File: src/rtl/silife_max7219_scan_if.sv
// Row-fetch, SPI and control signals between the MAX7219 scanner (master) and its
// surroundings: cell matrix, LED driver and frame controller (slave).
interface silife_max7219_scan_if #(
    parameter int WIDTH  = 8,
    parameter int HEIGHT = 8
);
    localparam int ROW_W = (HEIGHT > 1) ? $clog2(HEIGHT) : 1;

    logic             start;
    logic             init;
    logic [3:0]       intensity;
    logic [ROW_W-1:0] row_select;
    logic [WIDTH-1:0] cells;
    logic             spi_sck;
    logic             spi_mosi;
    logic             spi_cs_n;
    logic             busy;
    logic             frame_done;

    modport master (
        input  start, init, intensity, cells,
        output row_select, spi_sck, spi_mosi, spi_cs_n, busy, frame_done
    );

    modport slave (
        output start, init, intensity, cells,
        input  row_select, spi_sck, spi_mosi, spi_cs_n, busy, frame_done
    );
endinterface

File: src/rtl/silife_max7219_scan.sv
// Scans the cell matrix row by row and streams each row as a 16-bit packet to a
// MAX7219-style LED driver, optionally preceded by the five-packet register init sequence.
module silife_max7219_scan #(
    parameter int WIDTH   = 8,
    parameter int HEIGHT  = 8,
    parameter int CLK_DIV = 4
) (
    input  logic                     clk,
    input  logic                     reset,
    silife_max7219_scan_if.master    bus
);
    localparam int ROW_W = (HEIGHT > 1) ? $clog2(HEIGHT) : 1;
    localparam int DIV_W = (CLK_DIV > 1) ? $clog2(CLK_DIV) : 1;
    localparam logic [DIV_W-1:0] DIV_LAST = DIV_W'(CLK_DIV - 1);
    localparam logic [ROW_W-1:0] ROW_LAST = ROW_W'(HEIGHT - 1);

    typedef enum logic [1:0] {
        ST_IDLE  = 2'd0,
        ST_LOAD  = 2'd1,
        ST_SHIFT = 2'd2,
        ST_GAP   = 2'd3
    } state_t;

    state_t           state_r;
    logic             load_ph_r;
    logic             init_active_r;
    logic             init_pending_r;
    logic [2:0]       idx_r;
    logic [ROW_W-1:0] row_r;
    logic [DIV_W-1:0] div_r;
    logic [3:0]       bit_r;
    logic             tail_r;
    logic [15:0]      shreg_r;
    logic             sck_r;
    logic             mosi_r;
    logic             cs_n_r;
    logic             busy_r;
    logic             done_r;

    logic             div_wrap_s;
    logic             launch_s;
    logic [15:0]      pkt_s;

    // Init sequence: test off, no decode, intensity, scan limit, normal operation.
    function automatic logic [15:0] init_packet(input logic [2:0] idx, input logic [3:0] inten);
        logic [15:0] pkt;
        case (idx)
            3'd0:    pkt = 16'h0F00;
            3'd1:    pkt = 16'h0900;
            3'd2:    pkt = {8'h0A, 4'h0, inten};
            3'd3:    pkt = {8'h0B, 8'(HEIGHT - 1)};
            3'd4:    pkt = 16'h0C01;
            default: pkt = 16'h0C01;
        endcase
        return pkt;
    endfunction

    assign div_wrap_s = (div_r == DIV_LAST);

    // Decide when a new packet starts shifting this cycle.
    always_comb begin
        launch_s = 1'b0;
        case (state_r)
            ST_IDLE:  launch_s = bus.start && (init_pending_r || bus.init);
            ST_LOAD:  launch_s = load_ph_r;
            ST_GAP:   launch_s = div_wrap_s && init_active_r && (idx_r != 3'd4);
            default:  launch_s = 1'b0;
        endcase
    end

    // Packet to load on launch; cells only matter in the second LOAD cycle.
    always_comb begin
        pkt_s = 16'h0000;
        case (state_r)
            ST_IDLE:  pkt_s = init_packet(3'd0, bus.intensity);
            ST_LOAD:  pkt_s = {4'h0, 4'(row_r) + 4'd1, bus.cells};
            ST_GAP:   pkt_s = init_packet(idx_r + 3'd1, bus.intensity);
            default:  pkt_s = 16'h0000;
        endcase
    end

    // Frame sequencer, SPI bit engine and registered outputs.
    always_ff @(posedge clk or negedge reset) begin
        if (!reset) begin
            state_r        <= ST_IDLE;
            load_ph_r      <= 1'b0;
            init_active_r  <= 1'b0;
            init_pending_r <= 1'b1;
            idx_r          <= 3'd0;
            row_r          <= '0;
            div_r          <= '0;
            bit_r          <= 4'd15;
            tail_r         <= 1'b0;
            shreg_r        <= 16'h0000;
            sck_r          <= 1'b0;
            mosi_r         <= 1'b0;
            cs_n_r         <= 1'b1;
            busy_r         <= 1'b0;
            done_r         <= 1'b0;
        end else begin
            done_r <= 1'b0;

            if (state_r == ST_IDLE && bus.start) begin
                init_pending_r <= 1'b0;
            end else if (bus.init) begin
                init_pending_r <= 1'b1;
            end else begin
                init_pending_r <= init_pending_r;
            end

            case (state_r)
                ST_IDLE: begin
                    if (bus.start) begin
                        busy_r    <= 1'b1;
                        row_r     <= '0;
                        idx_r     <= 3'd0;
                        load_ph_r <= 1'b0;
                        if (init_pending_r || bus.init) begin
                            init_active_r <= 1'b1;
                        end else begin
                            init_active_r <= 1'b0;
                            state_r       <= ST_LOAD;
                        end
                    end
                end
                ST_LOAD: begin
                    load_ph_r <= ~load_ph_r;
                end
                ST_SHIFT: begin
                    div_r <= div_wrap_s ? '0 : div_r + DIV_W'(1);
                    if (div_wrap_s) begin
                        if (tail_r) begin
                            tail_r  <= 1'b0;
                            cs_n_r  <= 1'b1;
                            mosi_r  <= 1'b0;
                            state_r <= ST_GAP;
                        end else if (!sck_r) begin
                            sck_r <= 1'b1;
                        end else begin
                            sck_r <= 1'b0;
                            if (bit_r == 4'd0) begin
                                tail_r <= 1'b1;
                            end else begin
                                bit_r   <= bit_r - 4'd1;
                                shreg_r <= {shreg_r[14:0], 1'b0};
                                mosi_r  <= shreg_r[14];
                            end
                        end
                    end
                end
                ST_GAP: begin
                    div_r <= div_wrap_s ? '0 : div_r + DIV_W'(1);
                    if (div_wrap_s) begin
                        if (init_active_r && idx_r != 3'd4) begin
                            idx_r <= idx_r + 3'd1;
                        end else if (init_active_r) begin
                            init_active_r <= 1'b0;
                            row_r         <= '0;
                            load_ph_r     <= 1'b0;
                            state_r       <= ST_LOAD;
                        end else if (row_r == ROW_LAST) begin
                            busy_r  <= 1'b0;
                            done_r  <= 1'b1;
                            state_r <= ST_IDLE;
                        end else begin
                            row_r     <= row_r + ROW_W'(1);
                            load_ph_r <= 1'b0;
                            state_r   <= ST_LOAD;
                        end
                    end
                end
                default: begin
                    state_r <= ST_IDLE;
                    cs_n_r  <= 1'b1;
                    sck_r   <= 1'b0;
                    busy_r  <= 1'b0;
                end
            endcase

            // Launch overrides the case above: CS falls with bit 15 already on MOSI.
            if (launch_s) begin
                shreg_r <= pkt_s;
                mosi_r  <= pkt_s[15];
                cs_n_r  <= 1'b0;
                sck_r   <= 1'b0;
                div_r   <= '0;
                bit_r   <= 4'd15;
                tail_r  <= 1'b0;
                state_r <= ST_SHIFT;
            end
        end
    end

    assign bus.row_select = row_r;
    assign bus.spi_sck    = sck_r;
    assign bus.spi_mosi   = mosi_r;
    assign bus.spi_cs_n   = cs_n_r;
    assign bus.busy       = busy_r;
    assign bus.frame_done = done_r;
endmodule

File: src/flat_wrapper.sv
// flat-port wrapper written by rule: the top's interface ports become plain ports
module silife_max7219_scan_flat 
#(
    parameter int WIDTH   = 8,
    parameter int HEIGHT  = 8,
    parameter int CLK_DIV = 4
)
  (clk, reset, bus_start, bus_init, bus_intensity, bus_cells, bus_row_select, bus_spi_sck, bus_spi_mosi, bus_spi_cs_n, bus_busy, bus_frame_done);
  silife_max7219_scan_if #(.WIDTH(WIDTH), .HEIGHT(HEIGHT)) bus_i ();
  input  logic clk;
  input  logic reset;
  input wire logic [$bits(bus_i.start)-1:0] bus_start;
  input wire logic [$bits(bus_i.init)-1:0] bus_init;
  input wire logic [$bits(bus_i.intensity)-1:0] bus_intensity;
  input wire logic [$bits(bus_i.cells)-1:0] bus_cells;
  output wire logic [$bits(bus_i.row_select)-1:0] bus_row_select;
  output wire logic [$bits(bus_i.spi_sck)-1:0] bus_spi_sck;
  output wire logic [$bits(bus_i.spi_mosi)-1:0] bus_spi_mosi;
  output wire logic [$bits(bus_i.spi_cs_n)-1:0] bus_spi_cs_n;
  output wire logic [$bits(bus_i.busy)-1:0] bus_busy;
  output wire logic [$bits(bus_i.frame_done)-1:0] bus_frame_done;
  assign bus_i.start = bus_start;
  assign bus_i.init = bus_init;
  assign bus_i.intensity = bus_intensity;
  assign bus_i.cells = bus_cells;
  assign bus_row_select = bus_i.row_select;
  assign bus_spi_sck = bus_i.spi_sck;
  assign bus_spi_mosi = bus_i.spi_mosi;
  assign bus_spi_cs_n = bus_i.spi_cs_n;
  assign bus_busy = bus_i.busy;
  assign bus_frame_done = bus_i.frame_done;
  silife_max7219_scan #(.WIDTH(WIDTH), .HEIGHT(HEIGHT), .CLK_DIV(CLK_DIV)) u_core (.clk(clk), .reset(reset), .bus(bus_i));
endmodule
File: config.mk
export PLATFORM = asap7
export DESIGN_NAME = silife_max7219_scan_flat
export DESIGN_NICKNAME = d
export VERILOG_FILES = /design/src/rtl/silife_max7219_scan_if.sv /design/src/rtl/silife_max7219_scan.sv /design/src/flat_wrapper.sv
export SDC_FILE = /design/constraint.sdc
export NUM_CORES = 1
export LEC_CHECK = 0
export ABC_CLOCK_PERIOD_IN_PS = 450
export BUFFER_PORTS_ARGS = -buffer_cell BUFx2_ASAP7_75t_R
export CAP_MARGIN = 30
export CORE_MARGIN = 1
export CORE_UTILIZATION = 35
export CORNER = BC
export DETAILED_ROUTE_END_ITERATION = 6
export PLACE_DENSITY_LB_ADDON = 0.2
export SYNTH_ARGS = -nofsm -noshare
export SYNTH_HDL_FRONTEND = slang
export SYNTH_SLANG_ARGS = --single-unit
export TNS_END_PERCENT = 1
File: constraint.sdc
# times in ps, capacitances in fF
create_clock -name clk -period 450 [get_ports clk]
set_input_delay 67.5 -clock clk [delete_from_list [all_inputs] [get_ports clk]]
set_output_delay 67.5 -clock clk [all_outputs]
set_load 3 [all_outputs]
File: asap7_excerpts/config.mk
# From asap7/config.mk (excerpt)
# A value set with ?= is a default, which the design's own settings replace.
export DONT_USE_CELLS          = *x1p*_ASAP7* *xp*_ASAP7*
export DONT_USE_CELLS          += SDF* ICG*
export IO_PLACER_H             ?= M4
export IO_PLACER_V             ?= M5
export PLACE_DENSITY ?= 0.60
export MIN_ROUTING_LAYER       ?= M2
export MIN_CLK_ROUTING_LAYER   ?= M4
export MAX_ROUTING_LAYER       ?= M7
File: asap7_excerpts/tech.lef
# From asap7/lef/asap7_tech_1x_201209.lef (excerpt)
LAYER M2
  TYPE ROUTING ;
  DIRECTION HORIZONTAL ;
  WIDTH 0.018 ;
  PITCH 0.045 0.036 ;
END M2
LAYER M3
  TYPE ROUTING ;
  DIRECTION VERTICAL ;
  PITCH 0.036 ;
  WIDTH 0.018 ;
END M3
LAYER M4
  TYPE ROUTING ;
  DIRECTION HORIZONTAL ;
  PITCH 0.048 ;
  WIDTH 0.024 ;
END M4
LAYER M5
  TYPE ROUTING ;
  DIRECTION VERTICAL ;
  PITCH 0.048 ;
  WIDTH 0.024 ;
END M5
LAYER M6
  TYPE ROUTING ;
  DIRECTION HORIZONTAL ;
  PITCH 0.064 ;
  WIDTH 0.032 ;
END M6
LAYER M7
  TYPE ROUTING ;
  DIRECTION VERTICAL ;
  PITCH 0.064 ;
  WIDTH 0.032 ;
  TYPE ROUTING ;
  DIRECTION VERTICAL ;
END M7
# From asap7/lef/asap7sc7p5t_28_R_1x_220121a.lef (excerpt)
SITE asap7sc7p5t
  CLASS CORE ;
  SIZE 0.054 BY 0.270 ;
END asap7sc7p5t
File: asap7_excerpts/setRC.tcl
# From asap7/setRC.tcl (excerpt)
# kohm/um and fF/um, for estimates until the routed wires are extracted.
set_layer_rc -layer M2 -resistance 4.62311E-02 -capacitance 1.84542E-01
set_layer_rc -layer M3 -resistance 3.63251E-02 -capacitance 1.53955E-01
set_layer_rc -layer M4 -resistance 2.03083E-02 -capacitance 1.89434E-01
set_layer_rc -layer M5 -resistance 1.93005E-02 -capacitance 1.71593E-01
set_layer_rc -layer M6 -resistance 1.18619E-02 -capacitance 1.76146E-01
set_layer_rc -layer M7 -resistance 1.25311E-02 -capacitance 1.47030E-01
set_wire_rc -signal -resistance 3.23151E-02 -capacitance 1.73323E-01
set_wire_rc -clock -resistance 5.13971E-02 -capacitance 1.44549E-01
File: asap7_excerpts/cells.lib
/* Parts of the Liberty data used for synthesis and timing (excerpt, values as in the source). It
   holds, for a selection of cell families, the type with the most total area after synthesis (run
   1). It also covers part of the worst setup path after synthesis (run 1). Delay tables are given
   for some arcs of that path. Units and nominal conditions, the same in each file, are given once.
   Everything else is left out. */
/* asap7/lib/NLDM/asap7sc7p5t_AO_RVT_FF_nldm_211120.lib.gz */
library (asap7sc7p5t_AO_RVT_FF_nldm_211120) {
  delay_model : table_lookup;
  capacitive_load_unit (1,ff);
  leakage_power_unit : "1pW";
  time_unit : "1ps";
  voltage_unit : "1V";
  nom_temperature : 0;
  nom_voltage : 0.77;
  operating_conditions (PVT_0P77V_0C) {
    process : 1;
    temperature : 0;
    voltage : 0.77;
  }
  cell (AO21x1_ASAP7_75t_R) {
    area : 0.08748;
    leakage_power () {
      value : 82.0151;
    }
    pin (Y) {
      direction : output;
      function : "(A1 * A2) + (B)";
    }
    pin (A1) {
      direction : input;
      capacitance : 0.620008;
      rise_capacitance : 0.620008;
      fall_capacitance : 0.611597;
    }
    pin (A2) {
      direction : input;
      capacitance : 0.634173;
      rise_capacitance : 0.634173;
      fall_capacitance : 0.634001;
    }
    pin (B) {
      direction : input;
      capacitance : 0.634463;
      rise_capacitance : 0.626818;
      fall_capacitance : 0.634463;
    }
  }
}
/* asap7/lib/NLDM/asap7sc7p5t_INVBUF_RVT_FF_nldm_220122.lib.gz */
library (asap7sc7p5t_INVBUF_RVT_FF_nldm_211120) {
  cell (INVx1_ASAP7_75t_R) {
    area : 0.04374;
    leakage_power () {
      value : 32.6162;
    }
    pin (Y) {
      direction : output;
      function : "!A";
    }
    pin (A) {
      direction : input;
      capacitance : 0.683716;
      rise_capacitance : 0.683678;
      fall_capacitance : 0.683716;
    }
  }
}
/* asap7/lib/NLDM/asap7sc7p5t_OA_RVT_FF_nldm_211120.lib.gz */
library (asap7sc7p5t_OA_RVT_FF_nldm_211120) {
  lu_table_template (delay_template_7x7_x1) {
    variable_1 : input_net_transition;
    variable_2 : total_output_net_capacitance;
  }
  cell (OAI21x1_ASAP7_75t_R) {
    area : 0.11664;
    leakage_power () {
      value : 91.5746;
    }
    pin (Y) {
      direction : output;
      function : "(!A1 * !A2) + (!B)";
      timing () {
        related_pin : "A2";
        timing_sense : negative_unate;
        timing_type : combinational;
        cell_rise (delay_template_7x7_x1) {
          index_1 ("5, 10, 20, 40, 80, 160, 320");
          index_2 ("0.72, 1.44, 2.88, 5.76, 11.52, 23.04, 46.08");
          values ( \
            "7.62249, 9.5004, 13.1941, 20.5259, 35.1274, 64.3086, 122.646", \
            "8.79694, 10.7015, 14.4116, 21.754, 36.3768, 65.5727, 123.861", \
            "10.6223, 12.7978, 16.8088, 24.1873, 38.8103, 68.0325, 126.366", \
            "13.2696, 15.9262, 20.5735, 28.794, 43.4584, 72.717, 131.206", \
            "17.2274, 20.5181, 26.2519, 36.0986, 52.9224, 82.4706, 140.835", \
            "23.354, 27.4966, 34.5892, 46.7621, 66.4664, 100.974, 160.968", \
            "32.9131, 38.2257, 47.4283, 62.7154, 87.3468, 128.026, 197.173" \
          );
        }
      }
    }
    pin (A1) {
      direction : input;
      capacitance : 1.23921;
      rise_capacitance : 1.23921;
      fall_capacitance : 1.22492;
    }
    pin (A2) {
      direction : input;
      capacitance : 1.07892;
      rise_capacitance : 1.07761;
      fall_capacitance : 1.07892;
    }
    pin (B) {
      direction : input;
      capacitance : 1.37889;
      rise_capacitance : 1.37827;
      fall_capacitance : 1.37889;
    }
  }
}
/* asap7/lib/NLDM/asap7sc7p5t_SIMPLE_RVT_FF_nldm_211120.lib.gz */
library (asap7sc7p5t_SIMPLE_RVT_FF_nldm_250407) {
  lu_table_template (delay_template_7x7) {
    variable_1 : input_net_transition;
    variable_2 : total_output_net_capacitance;
  }
  cell (NAND2x1_ASAP7_75t_R) {
    area : 0.08748;
    cell_leakage_power : 73.0228;
    leakage_power () {
      value : 73.0228;
    }
    pin (Y) {
      direction : output;
      function : "(!A) + (!B)";
    }
    pin (A) {
      direction : input;
      capacitance : 1.07898;
      rise_capacitance : 1.07898;
      fall_capacitance : 1.04531;
    }
    pin (B) {
      direction : input;
      capacitance : 1.08055;
      rise_capacitance : 1.07894;
      fall_capacitance : 1.08055;
    }
  }
  cell (OR2x2_ASAP7_75t_R) {
    area : 0.08748;
    pin (Y) {
      direction : output;
      function : "(A) + (B)";
      timing () {
        related_pin : "A";
        timing_sense : positive_unate;
        timing_type : combinational;
        cell_rise (delay_template_7x7) {
          index_1 ("5, 10, 20, 40, 80, 160, 320");
          index_2 ("1.44, 2.88, 5.76, 11.52, 23.04, 46.08, 92.16");
          values ( \
            "14.2837, 16.639, 20.7911, 28.583, 43.8749, 74.3142, 135.1", \
            "15.8444, 18.1936, 22.3534, 30.1464, 45.4442, 75.8885, 136.702", \
            "18.7859, 21.135, 25.2838, 33.0865, 48.3815, 78.8298, 139.64", \
            "23.0483, 25.4439, 29.649, 37.4877, 52.8024, 83.2469, 144.054", \
            "28.7377, 31.2608, 35.5156, 43.3421, 58.6588, 89.1381, 149.949", \
            "36.1603, 38.9041, 43.3287, 51.2177, 66.4324, 96.8967, 157.765", \
            "45.8217, 48.9425, 53.7418, 61.7519, 76.9515, 107.409, 168.211" \
          );
        }
      }
    }
    pin (A) {
      direction : input;
      capacitance : 0.574119;
      rise_capacitance : 0.561511;
      fall_capacitance : 0.574119;
    }
    pin (B) {
      direction : input;
      capacitance : 0.572042;
      rise_capacitance : 0.572042;
      fall_capacitance : 0.571471;
    }
  }
}
/* asap7/lib/NLDM/asap7sc7p5t_SEQ_RVT_FF_nldm_220123.lib */
library (asap7sc7p5t_SEQ_RVT_FF_nldm_220123) {
  cell (DFFASRHQNx1_ASAP7_75t_R) {
    area : 0.37908;
    leakage_power () {
      value : 190.671;
    }
    pin (QN) {
      direction : output;
      function : "IQN";
    }
    pin (CLK) {
      direction : input;
      capacitance : 0.503152;
      rise_capacitance : 0.503152;
      fall_capacitance : 0.502958;
    }
    pin (D) {
      direction : input;
      capacitance : 0.623429;
      rise_capacitance : 0.623429;
      fall_capacitance : 0.620511;
    }
    pin (RESETN) {
      direction : input;
      capacitance : 0.802909;
      rise_capacitance : 0.802909;
      fall_capacitance : 0.800303;
    }
    pin (SETN) {
      direction : input;
      capacitance : 1.16446;
      rise_capacitance : 1.16211;
      fall_capacitance : 1.16446;
    }
    ff (IQN,IQNN) {
      clear : "!SETN";
      clocked_on : "CLK";
      next_state : "!D";
      preset : "!RESETN";
    }
  }
}
== After elaboration in Yosys (flattened, before gate mapping) ==
Index checks and enable logic that the tools add are counted.
Storage, ports and cells
  bits in registers: 38
  output and inout port bits: 8
Cells by class
  reduce and logical (&&, ||, !) cells: 31
  add/subtract/negate cells: 5
  mux-type cells: 82
  bitwise logic cells: 1
  equal/unequal tests: 25
Operators by type and width (number)
  2-to-1 mux 15 bit: 6
  one-hot mux 11 bit (4 select lines): 1
  2-to-1 mux 1 bit: 43
  one-hot mux 12 bit (3 select lines): 1
  2-to-1 mux 4 bit: 6
  2-to-1 mux 2 bit: 11
  2-to-1 mux 3 bit: 7
  AND reduction 5 bit: 3
  nonzero test 2 bit: 7
  != test 3 x 1 -> 1 bit (second input constant): 4
  != test 3 x 2 -> 1 bit (second input constant): 4
  one-hot mux 3 bit (2 select lines): 2
  AND reduction 4 bit: 3
  != test 2 x 1 -> 1 bit (second input constant): 4
  != test 2 bit (second input constant): 4
  AND reduction 7 bit: 1
  adder 3 x 1 -> 3 bit (second input constant): 2
  == test 2 bit (second input constant): 3
  == test 3 x 2 -> 1 bit (second input constant): 2
  one-hot mux 1 bit (3 select lines): 2
  one-hot mux 2 bit (3 select lines): 1
  AND reduction 3 bit: 2
  AND reduction 6 bit: 1
  nonzero test 3 bit: 2
  17 further kinds: 22

== Longest topological paths before layout ==
Gate-level depths: netlist (run 1).
  depth after elaboration: 7
  depth in mapped cells: 9
  depth with buffers taken out: 6

== Worst setup path before layout (run 1) ==
OpenSTA, ideal clock, no wires.
  kind: flip-flop to flip-flop
  start: reg u_core.div_r[1]
  end: reg u_core.shreg_r[4]
  period minus slack after synthesis: 218.9 ps
  stages on the path, launching flop included: 9
  arrival time: 203.7 ps
  setup time: 15.2 ps
  setup slack: 231.1 ps
  cell sequence: DFFASRHQNx1 -> NOR2x1 -> NAND2x1 -> OR2x2 -> BUFx3 -> NAND2x1 -> BUFx3 -> AO21x1 -> OAI21x1
On the way
  word-level cells in the longest chain between the ends: 6
  elaborated cells on any way between the ends: 11
  those cells by class: eq/ne (3); mux (2); reduce/logical (6)
RTL lines
  start: declaration: line silife_max7219_scan.sv:30  | logic [DIV_W-1:0] div_r;
  start signal: assignment: line silife_max7219_scan.sv:130  | div_r <= div_wrap_s ? '0 : div_r + DIV_W'(1);
  start signal: assignment: line silife_max7219_scan.sv:152  | div_r <= div_wrap_s ? '0 : div_r + DIV_W'(1);
  == test 2 bit *: line silife_max7219_scan.sv:58  | assign div_wrap_s = (div_r == DIV_LAST);
  logical AND 1 bit (2 in a row): line silife_max7219_scan.sv:66  | ST_GAP: launch_s = div_wrap_s && init_active_r && (idx_r != 3'd4);
  one-hot mux 1 bit (3 select lines): line silife_max7219_scan.sv:63  | case (state_r)
  != test 2 x 1 -> 1 bit (no source line), or another cell as far along
  AND reduction 5 bit (no source line)
  end signal: assignment: line silife_max7219_scan.sv:145  | shreg_r <= {shreg_r[14:0], 1'b0};
  end signal: assignment: line silife_max7219_scan.sv:182  | shreg_r <= pkt_s;
  end: declaration: line silife_max7219_scan.sv:33  | logic [15:0] shreg_r;
Mark *: on every way between the ends. The rest lies on a longest branch, timed or not.
A chain may end at the register's enable or synchronous reset.

== Worst setup path in the final report (run 1) ==
  start: reg u_core.state_r[1]
  end: reg u_core.shreg_r[3]
On the way
  word-level cells in the longest chain between the ends: 4
  elaborated cells on any way between the ends: 13
  those cells by class: eq/ne (5); mux (3); reduce/logical (5)
RTL lines
  start: declaration: line silife_max7219_scan.sv:24  | state_t state_r;
  start signal: assignment: line silife_max7219_scan.sv:85  | state_r <= ST_IDLE;
  start signal: assignment: line silife_max7219_scan.sv:122  | state_r <= ST_LOAD;
  start signal: assignment: line silife_max7219_scan.sv:136  | state_r <= ST_GAP;
  == test 2 bit, or another cell as far along: line silife_max7219_scan.sv:63, silife_max7219_scan.sv:74
  one-hot mux 1 bit (3 select lines): line silife_max7219_scan.sv:63
  != test 2 x 1 -> 1 bit (no source line), or another cell as far along
  AND reduction 5 bit (no source line)
Several ways; a longest one is shown, not always the timed one.

== Use of the excerpt's cells after synthesis (run 1) ==
Instances and area
  DFFASRHQNx1: number 38, total area 14.405 sq um
  AO21x1: number 25, total area 2.187 sq um
  NAND2x1: number 16, total area 1.400 sq um
  INVx1: number 30, total area 1.312 sq um
  OAI21x1: number 10, total area 1.166 sq um
  OR2x2: number 4, total area 0.350 sq um
  types not in the excerpt (30): number 114, total area 12.597 sq um
  all cells: number 237, total area 33.417 sq um

== Cell delays on the worst setup path before layout (run 1) ==
OpenSTA, ideal clock, no wires.
Launch
  kind: flip-flop to flip-flop
  clock arrival at the launching flip-flop: 0.0 ps
Arc by arc
  DFFASRHQNx1: timing arc CLK to QN, edge in and out rise to rise, slew at the input 0.0 ps, load 4.24 fF, cell delay 49.4 ps
  NOR2x1: timing arc B to Y, edge in and out rise to fall, slew at the input 35.2 ps, load 4.83 fF, cell delay 24.5 ps
  NAND2x1: timing arc A to Y, edge in and out fall to rise, slew at the input 32.1 ps, load 3.23 fF, cell delay 23.5 ps
  OR2x2: timing arc A to Y, edge in and out rise to rise, slew at the input 29.0 ps, load 0.69 fF, cell delay 19.5 ps
  BUFx3: timing arc A to Y, edge in and out rise to rise, slew at the input 6.4 ps, load 6.09 fF, cell delay 16.9 ps
  NAND2x1: timing arc A to Y, edge in and out rise to fall, slew at the input 15.3 ps, load 5.51 fF, cell delay 17.6 ps
  BUFx3: timing arc A to Y, edge in and out fall to fall, slew at the input 29.4 ps, load 7.97 fF, cell delay 25.3 ps
  AO21x1: timing arc A1 to Y, edge in and out fall to fall, slew at the input 16.8 ps, load 1.08 fF, cell delay 18.8 ps
  OAI21x1: timing arc A2 to Y, edge in and out fall to rise, slew at the input 9.0 ps, load 0.62 fF, cell delay 8.3 ps
End of the path
  arrival time: 203.7 ps
  required time: 434.8 ps
  setup slack: 231.1 ps

==> flow_summary.json, run 1 <==
{
  "yosys_register_bits": 38,
  "p_int_w": 0.000107,
  "wl_per_cell_um": 1.77,
  "skew_ps": 3.89,
  "cts_buffer_depth": 2,
  "area_growth_pct": 14.8,
  "yosysWarnings": 1,
  "post-cts-setup-buffers": 0,
  "synthSimpleGateAreaFrac_pct": 21.7,
  "totalWireLength_um": 644,
  "avgViaCountPerCell": 6.37,
  "grt_pass1_wl_um": 1050,
  "synth_xor_area_share_pct": 1.92,
  "synth_comb_area_leader": "compound AO/OA/AOI/OAI gates",
  "combPwrFrac_pct": 5.8,
  "core_um2": 91.9,
  "tightestPinTransition_ps": 148,
  "cts_resized": 0,
  "drcViolationCount": 0,
  "boundaryPins": 24,
  "syn_area_per_cell_um2": 0.141,
  "die_x_um": 11.8,
  "ir_drop_mv": 1.30,
  "clockRootBuffer": "BUFx2",
  "post-route-period-util_pct": 65.5,
  "overflow": 0,
  "slew_headroom_pct": 53.7,
  "vias": 2318,
  "nets": 309,
  "dpl.hpwl_um": 472,
  "critical_path_required_ps": 478,
  "finalMaxSlewViolations": 0,
  "clock.fmax_mhz": 3390,
  "dp_cells": 356,
  "hold_buffers": 0,
  "cts_tree": "done",
  "synth.distinct_cells": 36,
  "status": "complete, no violations",
  "n_antenna_cell": 0,
  "fp.dieH_um": 11.8,
  "fin_util_pct": 41.8,
  "drv_cap": 0,
  "htree_levels": 2,
  "grt_usage_pct": 5.87,
  "grt_max_degree": 39,
  "critical_path_class": "reg -> reg",
  "first_pass_iters": 3,
  "setup_tns_ps": 0,
  "rows": 35,
  "gp_congestion": 0.536,
  "clock_latency_ps": 40,
  "ant_nets": 0,
  "grt_setup_unrepaired": "no",
  "clkPwrFrac_pct": 45.8,
  "clk_pin_slew_worst_paths_ps": 29,
  "clock-sinks": 38,
  "drtIter0Drc": 40,
  "drive_above_1_share_pct": 25.9,
  "seqPwrFrac_pct": 48.4,
  "setup_violations": 0,
  "hold_viol_final": 0,
  "power_density_mw_per_mm2": 4130,
  "synth-compound-area-share_pct": 25.8,
  "switching_share_pct": 32.7,
  "min_path_type": "reg -> reg",
  "die_area_um2": 139,
  "cp-end-kind": "register",
  "netlist_area_um2": 33.4,
  "yosys.area_share.adder_pct": 0,
  "grt_pass1_vias": 2174,
  "port_buffers": 23,
  "cts_made_buffers": 5,
  "critPathMaxFanout": 18,
  "p_sw_w": 0.0000519,
  "worst_ep_arrival_time_ps": 322,
  "p_leak_nw": 20.4,
  "startpoint_type": "register",
  "start_util_pct": 36.4,
  "syn_inst": 237,
  "layout.cells.non_filler": 364,
  "ys_seq_area_share_pct": 43.1,
  "layout_min_cycle_time_ps": 295
}
-- cells in the mapped netlist --
library cell	instances	share of area [%]
AND2x2	8	2.1
AND3x1	12	3.1
AND4x1	4	1.2
AND4x2	3	1.0
AND5x2	1	0.87
AO21x1	25	6.5
AO21x2	2	0.61
AO221x1	3	1.3
AO22x1	3	1.2
AO31x2	1	0.70
AO32x1	5	1.7
AOI211x1	1	0.52
AOI21x1	5	1.7
AOI22x1	3	1.3
BUFx2	4	0.87
BUFx3	4	1.0
BUFx6f	3	1.3
DFFASRHQNx1	38	43
INVx1	30	3.9
INVx2	1	0.17
NAND2x1	16	4.2
NOR2x1	8	2.1
NOR2x2	2	0.87
NOR3x1	1	0.48
OA211x2	7	2.4
OA21x2	8	2.4
OAI21x1	10	3.5
OAI22x1	4	1.7
OR2x2	4	1.0
OR2x4	3	1.0
OR3x1	10	2.6
OR3x4	1	0.39
OR4x1	2	0.61
TIEHIx1	1	0.13
XNOR2x2	2	0.96
XOR2x2	2	0.96
-- worst paths after layout --
path	startpoint	to	slack, ps	cells past startpoint
max	u_core.state_r[1]	u_core.shreg_r[3]	155	6
min	u_core.shreg_r[12]	u_core.shreg_r[12]	38	1
max reg2reg	u_core.state_r[1]	u_core.shreg_r[3]	155	6
min reg2reg	u_core.shreg_r[12]	u_core.shreg_r[12]	38	1
max in group asynchronous	reset	u_core.init_pending_r	339	1
min in group asynchronous	reset	u_core.shreg_r[5]	41	1
-- per-stage QoR --
step / setup slack [ps] / power (W) / cell area [µm²] / hold WS, ps
3_5_place_dp: 159 / 0.0000885 / 37.7 / 37.7
2_1_floorplan: 231 / 0.0000824 / 35.0 / 36.2
3_3_place_gp: 165 / 0.0000885 / 37.7 / 37.3
5_1_grt: 142 / 0.000164 / 38.4 / 39.3
6_report: 155 / 0.000159 / 38.4 / 38.3
4_1_cts: 155 / 0.000160 / 38.4 / 38.3
-- cell type report --
class | count | area [µm²]
clock inverters | 2 | 0.146
well taps | 70 | 2.04
inverters | 31 | 1.37
clock buffers | 6 | 0.539
tie cells | 38 | 1.66
fillers | 477 | 53.5
repair buffers | 23 | 1.68
multi-input cells | 156 | 16.5
flip-flops and latches | 38 | 14.4
-- registers in the layout, summed over array words and instances, names as in the netlist --
| signal | cells |
|---|---|
| u_core.bus.spi_mosi | 1 |
| u_core.bus.frame_done | 1 |
| u_core.shreg_r | 15 |
| u_core.tail_r | 1 |
| u_core.init_pending_r | 1 |
| u_core.bus.spi_sck | 1 |
| u_core.bus.spi_cs_n | 1 |
| u_core.load_ph_r | 1 |
| u_core.bus.row_select | 3 |
| u_core.bus.busy | 1 |
| u_core.init_active_r | 1 |
| u_core.state_r | 2 |
| u_core.bit_r | 4 |
| u_core.idx_r | 3 |
| u_core.div_r | 2 |
-- cell usage in the layout, fill, tap and decap left out, types with 4 or more instances in the layout --
master and instances:
AO32x1 5, DFFASRHQNx1 38, AND3x1 12, NOR2x1 8
OA21x2 8, OAI22x1 4, AND4x1 4, AO21x1 25
BUFx2 28, AND2x2 8, NAND2x1 16, OAI21x1 10
AOI21x1 5, INVx1 30, OA211x2 7, OR3x1 10
TIEHIx1 38, OR2x2 4
-- metal layers --
layer	routed length [µm]	track usage (%)	up-vias
M3	313	11.4	78
M2	279	14.4	1325
M1	-	-	898
M6	0	0	0
M5	15	1.12	0
M4	35	1.70	17
M7	0	0	-
-- cell families after synthesis --
kind of cell,count (synthesis)
other,1
DFF,38
AOI/OAI and AO/OA,77
xor gates and xnor gates,4
buffers and inverters,42
and+or+nand+nor,75
-- worst max-delay path, cell delays in order (launching register included) --
cell and delay, ps:
DFFASRHQNx1 79, NOR2x1 50, NAND2x1 23, OR2x2 31, NAND2x1 52, OA211x2 33, AO21x2 12
-- power by group through the flow --
stage | Combinational [W] | Sequential (W) | Clock [W]
after floorplan | 0.00000319 | 0.0000793 | 0
after global placement | 0.00000920 | 0.0000793 | 0
after detailed placement | 0.00000920 | 0.0000793 | 0
after CTS | 0.00000922 | 0.0000767 | 0.0000740
after global routing | 0.00000995 | 0.0000767 | 0.0000777
final | 0.00000919 | 0.0000767 | 0.0000727
No activity file was read; power rests on OpenSTA's default activity.
==> run 2: changes to the inputs <==
--- a/config.mk
+++ b/config.mk
@@ -5,7 +5,7 @@
 export SDC_FILE = /design/constraint.sdc
 export NUM_CORES = 1
 export LEC_CHECK = 0
-export ABC_CLOCK_PERIOD_IN_PS = 450
+export ABC_CLOCK_PERIOD_IN_PS = 305
 export BUFFER_PORTS_ARGS = -buffer_cell BUFx2_ASAP7_75t_R
 export CAP_MARGIN = 30
 export CORE_MARGIN = 1
==> constraint.sdc (replaced) <==
# times in ps, capacitances in fF
create_clock -name clk -period 305 [get_ports clk]
set_input_delay 45.75 -clock clk [delete_from_list [all_inputs] [get_ports clk]]
set_output_delay 45.75 -clock clk [all_outputs]
set_load 3 [all_outputs]
==> run 2 against run 1 <==
Via count grew 1.9%. Critical path type unchanged. Design area rose by 1.1%. Routed wire length is 1.6% higher. Flip-flop and latch count unchanged. Clock-buffer cell count up 1. Maximum frequency is 17% higher. Non-clock buffer count increased by 3. Clock skew shrank 0.12 ps. Die area is the same. Largest cell class unchanged. Cell count rose by 0.82%.
==> flow_summary.json, run 2 (same netlist as run 1, synthesis figures left out) <==
{
  "largest_reg_flops": 15,
  "slew_headroom_pct": 58.5,
  "cp_slowest_stage_delay_ps": 73,
  "nets": 312,
  "crit_path_cell_trace": "OA211x2 -> OA21x2 -> OR3x1 -> OA211x2 -> AO21x2",
  "layout_common_cells": "DFFASRHQNx1 (38), TIEHIx1 (38), INVx1 (30), BUFx2 (28), AO21x1 (25)",
  "tightestPinTransition_ps": 133,
  "r2r_cells": 5,
  "totalWireLength_um": 654,
  "drv_cap": 0,
  "placed_area_um2": 37.9,
  "vias": 2363,
  "grt_setup_unrepaired": "no",
  "htree_levels": 2,
  "p_leak_nw": 21.0,
  "hold_buffers": 0,
  "cp-end-kind": "register",
  "avgViaCountPerCell": 6.44,
  "gp_congestion": 0.528,
  "setup_violations": 0,
  "first_pass_iters": 2,
  "dpl.hpwl_um": 479,
  "layout_min_cycle_time_ps": 253,
  "grt_max_degree": 39,
  "clkPwrFrac_pct": 50.1,
  "worst_ep_arrival_time_ps": 289,
  "dp_cells": 359,
  "cts_resized": 0,
  "drtIter0Drc": 40,
  "cts_tree": "done",
  "slowest_stage": "DFFASRHQNx1",
  "start_util_pct": 36.4,
  "critical_path_class": "reg -> reg",
  "die_area_um2": 139,
  "rows": 35,
  "critPathMaxFanout": 11,
  "clock_latency_ps": 39,
  "overflow": 0,
  "clock.fmax_mhz": 3960,
  "seqPwrFrac_pct": 44.5,
  "clock-sinks": 38,
  "status": "complete, no violations",
  "grt_pass1_wl_um": 1060,
  "cts_buffer_depth": 2,
  "post-route-period-util_pct": 82.9,
  "boundaryPins": 24,
  "p_int_w": 0.000178,
  "hold_depth": 3,
  "critical_path_required_ps": 341,
  "top_register": "u_core.shreg_r",
  "hold_viol_final": 0,
  "critPathMostFrequentCell": "OA211x2",
  "skew_ps": 3.77,
  "fp.dieH_um": 11.8,
  "drcViolationCount": 0,
  "die_x_um": 11.8,
  "nFillCells": 502,
  "drive_above_1_share_pct": 26.6,
  "finalMaxSlewViolations": 0,
  "grt_pass1_vias": 2178,
  "clockRootBuffer": "BUFx2",
  "core_um2": 91.9,
  "cts_made_buffers": 5,
  "port_buffers": 23,
  "min_path_type": "in -> reg",
  "n_antenna_cell": 0,
  "ir_drop_mv": 2.83,
  "power_density_mw_per_mm2": 6550,
  "layout.cells.non_filler": 367,
  "combPwrFrac_pct": 5.4,
  "switching_share_pct": 29.9,
  "startpoint_type": "register",
  "setup_tns_ps": 0,
  "cp_num_buf_inv": 0,
  "critPathTopFamily": "compound AO/OA/AOI/OAI gates",
  "crit_cells": 5,
  "p_sw_w": 0.0000761,
  "grt_usage_pct": 5.94,
  "rrSetupSlack_ps": 52,
  "reg_top3": "u_core.shreg_r x15, u_core.bit_r x4",
  "fin_area_um2": 38.8,
  "area_growth_pct": 16.1,
  "wl_per_cell_um": 1.78,
  "post-cts-setup-buffers": 0,
  "ant_nets": 0,
  "clk_pin_slew_worst_paths_ps": 26
}
[run 2: metrics by stage]
| step | setup WS [ps] | util [%] | hold slack (ps) | total power (W) |
|---|---|---|---|---|
| 6_report | 52.3 | 42.2 | 21.8 | 0.000254 |
| 5_1_grt | 43.5 | 42.2 | 19.0 | 0.000263 |
| 4_1_cts | 52.5 | 42.2 | 19.6 | 0.000258 |
| 3_5_place_dp | 56.2 | 41.3 | 37.5 | 0.000131 |
| 3_3_place_gp | 58.8 | 41.3 | 37.4 | 0.000131 |
| 2_1_floorplan | 86.1 | - | 20.0 | 0.000122 |
[run 2: routing by layer]
layer | wire length, µm | GRT usage (%) | vias to the layer above
M6 | 0 | 0 | 0
M4 | 45 | 1.72 | 20
M5 | 15 | 1.12 | 0
M7 | 0 | 0 | -
M1 | - | - | 904
M3 | 308 | 11.3 | 92
M2 | 284 | 15.0 | 1347
[run 2: worst min-delay path, delay by kind of cell]
kind	cells	cell delay (ps)
buf+inv	1	12
simple gates	2	17
[run 2: final cells by class]
cell class | instances | area, µm² | area share (%)
Clock buffer | 7 | 0.773 | 1.99
Clock inverter | 1 | 0.0875 | 0.225
Inverter | 31 | 1.37 | 3.53
Multi-Input combinational cell | 156 | 16.5 | 42.6
Sequential cell | 38 | 14.4 | 37.1
Tap cell | 70 | 2.04 | 5.26
Tie cell | 38 | 1.66 | 4.28
Timing Repair Buffer | 26 | 1.94 | 5.00
[run 2: power by group through the flow]
stage	clock network [W]	logic [W]	registers [W]
2_1_floorplan	0	0.00000470	0.000117
3_5_place_dp	0	0.0000136	0.000117
4_1_cts	0.000131	0.0000136	0.000113
3_3_place_gp	0	0.0000136	0.000117
5_1_grt	0.000135	0.0000148	0.000113
6_report	0.000127	0.0000137	0.000113
[run 2: final timing paths]
check,from,to
max reg2reg,u_core.state_r[0],u_core.shreg_r[9]
max,u_core.state_r[0],u_core.shreg_r[9]
min reg2reg,u_core.shreg_r[12],u_core.shreg_r[12]
max in group asynchronous,reset,u_core.init_pending_r
min in group asynchronous,reset,u_core.shreg_r[4]
min,bus_init,u_core.init_pending_r
==> run 3: changes to the inputs <==
--- a/config.mk
+++ b/config.mk
@@ -5,7 +5,7 @@
 export SDC_FILE = /design/constraint.sdc
 export NUM_CORES = 1
 export LEC_CHECK = 0
-export ABC_CLOCK_PERIOD_IN_PS = 305
+export ABC_CLOCK_PERIOD_IN_PS = 230
 export BUFFER_PORTS_ARGS = -buffer_cell BUFx2_ASAP7_75t_R
 export CAP_MARGIN = 30
 export CORE_MARGIN = 1
==> constraint.sdc (replaced) <==
# times in ps, capacitances in fF
create_clock -name clk -period 230 [get_ports clk]
set_input_delay 34.5 -clock clk [delete_from_list [all_inputs] [get_ports clk]]
set_output_delay 34.5 -clock clk [all_outputs]
set_load 3 [all_outputs]
==> run 3 against run 2 <==
Combinational power grew 36%. Die area is the same. Routed wire length grew 4.4%. Design area grew 3.4%. Worst setup slack lost 38 ps. Critical path depth grew 1. Clock power grew 34%. Total power grew 33%. Non-clock buffer count grew 15. Register-to-register slack lost 38 ps. Critical path type unchanged. Critical endpoint is now u_core.shreg_r[3]. Largest cell class unchanged.
==> flow_summary.json, run 3 (same netlist as run 1, synthesis figures left out) <==
{
  "status": "complete, no violations",
  "dp_cells": 374,
  "clock-sinks": 38,
  "tightestPinTransition_ps": 87.0,
  "p_sw_w": 0.000102,
  "overflow": 0,
  "drtIter0Drc": 52,
  "cts_made_buffers": 5,
  "boundaryPins": 24,
  "port_buffers": 23,
  "cts_buffer_depth": 2,
  "grt_setup_unrepaired": "no",
  "setup_tns_ps": 0,
  "area_growth_pct": 20.0,
  "ir_drop_mv": 2.64,
  "startpoint_type": "register",
  "avgViaCountPerCell": 6.33,
  "core_um2": 91.9,
  "clockRootBuffer": "BUFx2",
  "critical_path_class": "reg -> reg",
  "cts_resized": 0,
  "ant_nets": 0,
  "die_area_um2": 139,
  "gp_congestion": 0.538,
  "grt_pass1_wl_um": 1090,
  "nets": 327,
  "cp-end-kind": "register",
  "p_int_w": 0.000236,
  "n_antenna_cell": 0,
  "drv_cap": 0,
  "min_path_type": "in -> async",
  "totalWireLength_um": 683,
  "skew_ps": 3.77,
  "slew_headroom_pct": 72.8,
  "layout.cells.non_filler": 382,
  "layout_min_cycle_time_ps": 215,
  "critPathMaxFanout": 7,
  "grt_max_degree": 24,
  "power_density_mw_per_mm2": 8440,
  "dpl.hpwl_um": 509,
  "start_util_pct": 36.4,
  "htree_levels": 2,
  "first_pass_iters": 3,
  "combPwrFrac_pct": 5.5,
  "grt_usage_pct": 6.11,
  "seqPwrFrac_pct": 44.3,
  "top_register": "u_core.shreg_r",
  "hold_viol_final": 0,
  "switching_share_pct": 30.1,
  "worst_ep_arrival_time_ps": 254,
  "drive_above_1_share_pct": 30.1,
  "post-cts-setup-buffers": 0,
  "vias": 2417,
  "layout_common_cells": "DFFASRHQNx1 (38), TIEHIx1 (38), INVx1 (30), BUFx2 (28), AO21x1 (25)",
  "hold_buffers": 0,
  "finalMaxSlewViolations": 0,
  "p_leak_nw": 23.0,
  "grt_pass1_vias": 2252,
  "reg_top3": "u_core.shreg_r x15, u_core.bit_r x4",
  "clock.fmax_mhz": 4640,
  "setup_violations": 0,
  "clk_pin_slew_worst_paths_ps": 29,
  "clock_latency_ps": 39,
  "largest_reg_flops": 15,
  "drcViolationCount": 0,
  "rows": 35,
  "clkPwrFrac_pct": 50.2,
  "die_x_um": 11.8,
  "critical_path_required_ps": 269,
  "cts_tree": "done",
  "holdWs_ps": 0.183,
  "wl_per_cell_um": 1.79,
  "fp.dieH_um": 11.8,
  "post-route-period-util_pct": 93.7
}
## run 3: cell types whose count changed in the layout (fill, tap and decap cells not counted)
cell / before / now
BUFx3: 3 / 18
## run 3: path summary, 6_finish.rpt
check / from / endpoint / slack (ps) / cells past startpoint
min in group clk: bus_init / u_core.init_pending_r / 6 / 3
hold / removal: reset / u_core.shreg_r[2] / 0.2 / 1
setup reg to reg: u_core.bit_r[0] / u_core.shreg_r[3] / 15 / 6
hold reg to reg: u_core.shreg_r[12] / u_core.shreg_r[12] / 38 / 1
max in group asynchronous: reset / u_core.bus.busy / 169 / 2
setup / recovery: u_core.bit_r[0] / u_core.shreg_r[3] / 15 / 6
## run 3: metrics by stage
| stage | utilization (%) | setup WS, ps | power, W | instance area (µm²) |
|---|---|---|---|---|
| 6_report | 43.7 | 14.6 | 0.000338 | 40.1 |
| 5_1_grt | 43.7 | 9.73 | 0.000348 | 40.1 |
| 4_1_cts | 43.7 | 14.5 | 0.000340 | 40.1 |
| 3_5_place_dp | 42.7 | 16.2 | 0.000174 | 39.2 |
| 3_3_place_gp | 42.7 | 19.5 | 0.000174 | 39.2 |
| 2_1_floorplan | - | 11.1 | 0.000161 | 35.0 |
## run 3: area by class of cell
cell class                      count  area (µm²)
Tap cell                           70        2.04
Tie cell                           38        1.66
Clock inverter                      1      0.0875
Sequential cell                    38        14.4
Multi-Input combinational cell    156        16.5
Clock buffer                        7       0.773
Timing Repair Buffer               41        3.25
Inverter                           31        1.37
Fill cell                         480        51.7
## run 3: power groups by stage
stage / Clock (W) / Sequential [W] / Combinational [W]
CTS: 0.000172 / 0.000150 / 0.0000187
detailed placement: 0 / 0.000155 / 0.0000186
finish: 0.000170 / 0.000150 / 0.0000186
floorplan: 0 / 0.000155 / 0.00000622
global route: 0.000178 / 0.000150 / 0.0000202
global placement: 0 / 0.000155 / 0.0000186
## run 3: critical path: stages, from the launching register on
cell	delay, ps
DFFASRHQNx1	56
AND4x2	36
NOR2x2	11
AND5x2	27
OR3x1	33
OA211x2	32
AO21x2	18
## run 3: routing by layer
layer / wire, µm / global-route usage (%) / up-vias
M2: 290 / 14.7 / 1364
M3: 322 / 11.9 / 98
M6: 0 / 0 / 0
M7: 0 / 0 / -
M5: 22 / 1.45 / 0
M4: 47 / 1.81 / 21
M1: - / - / 934
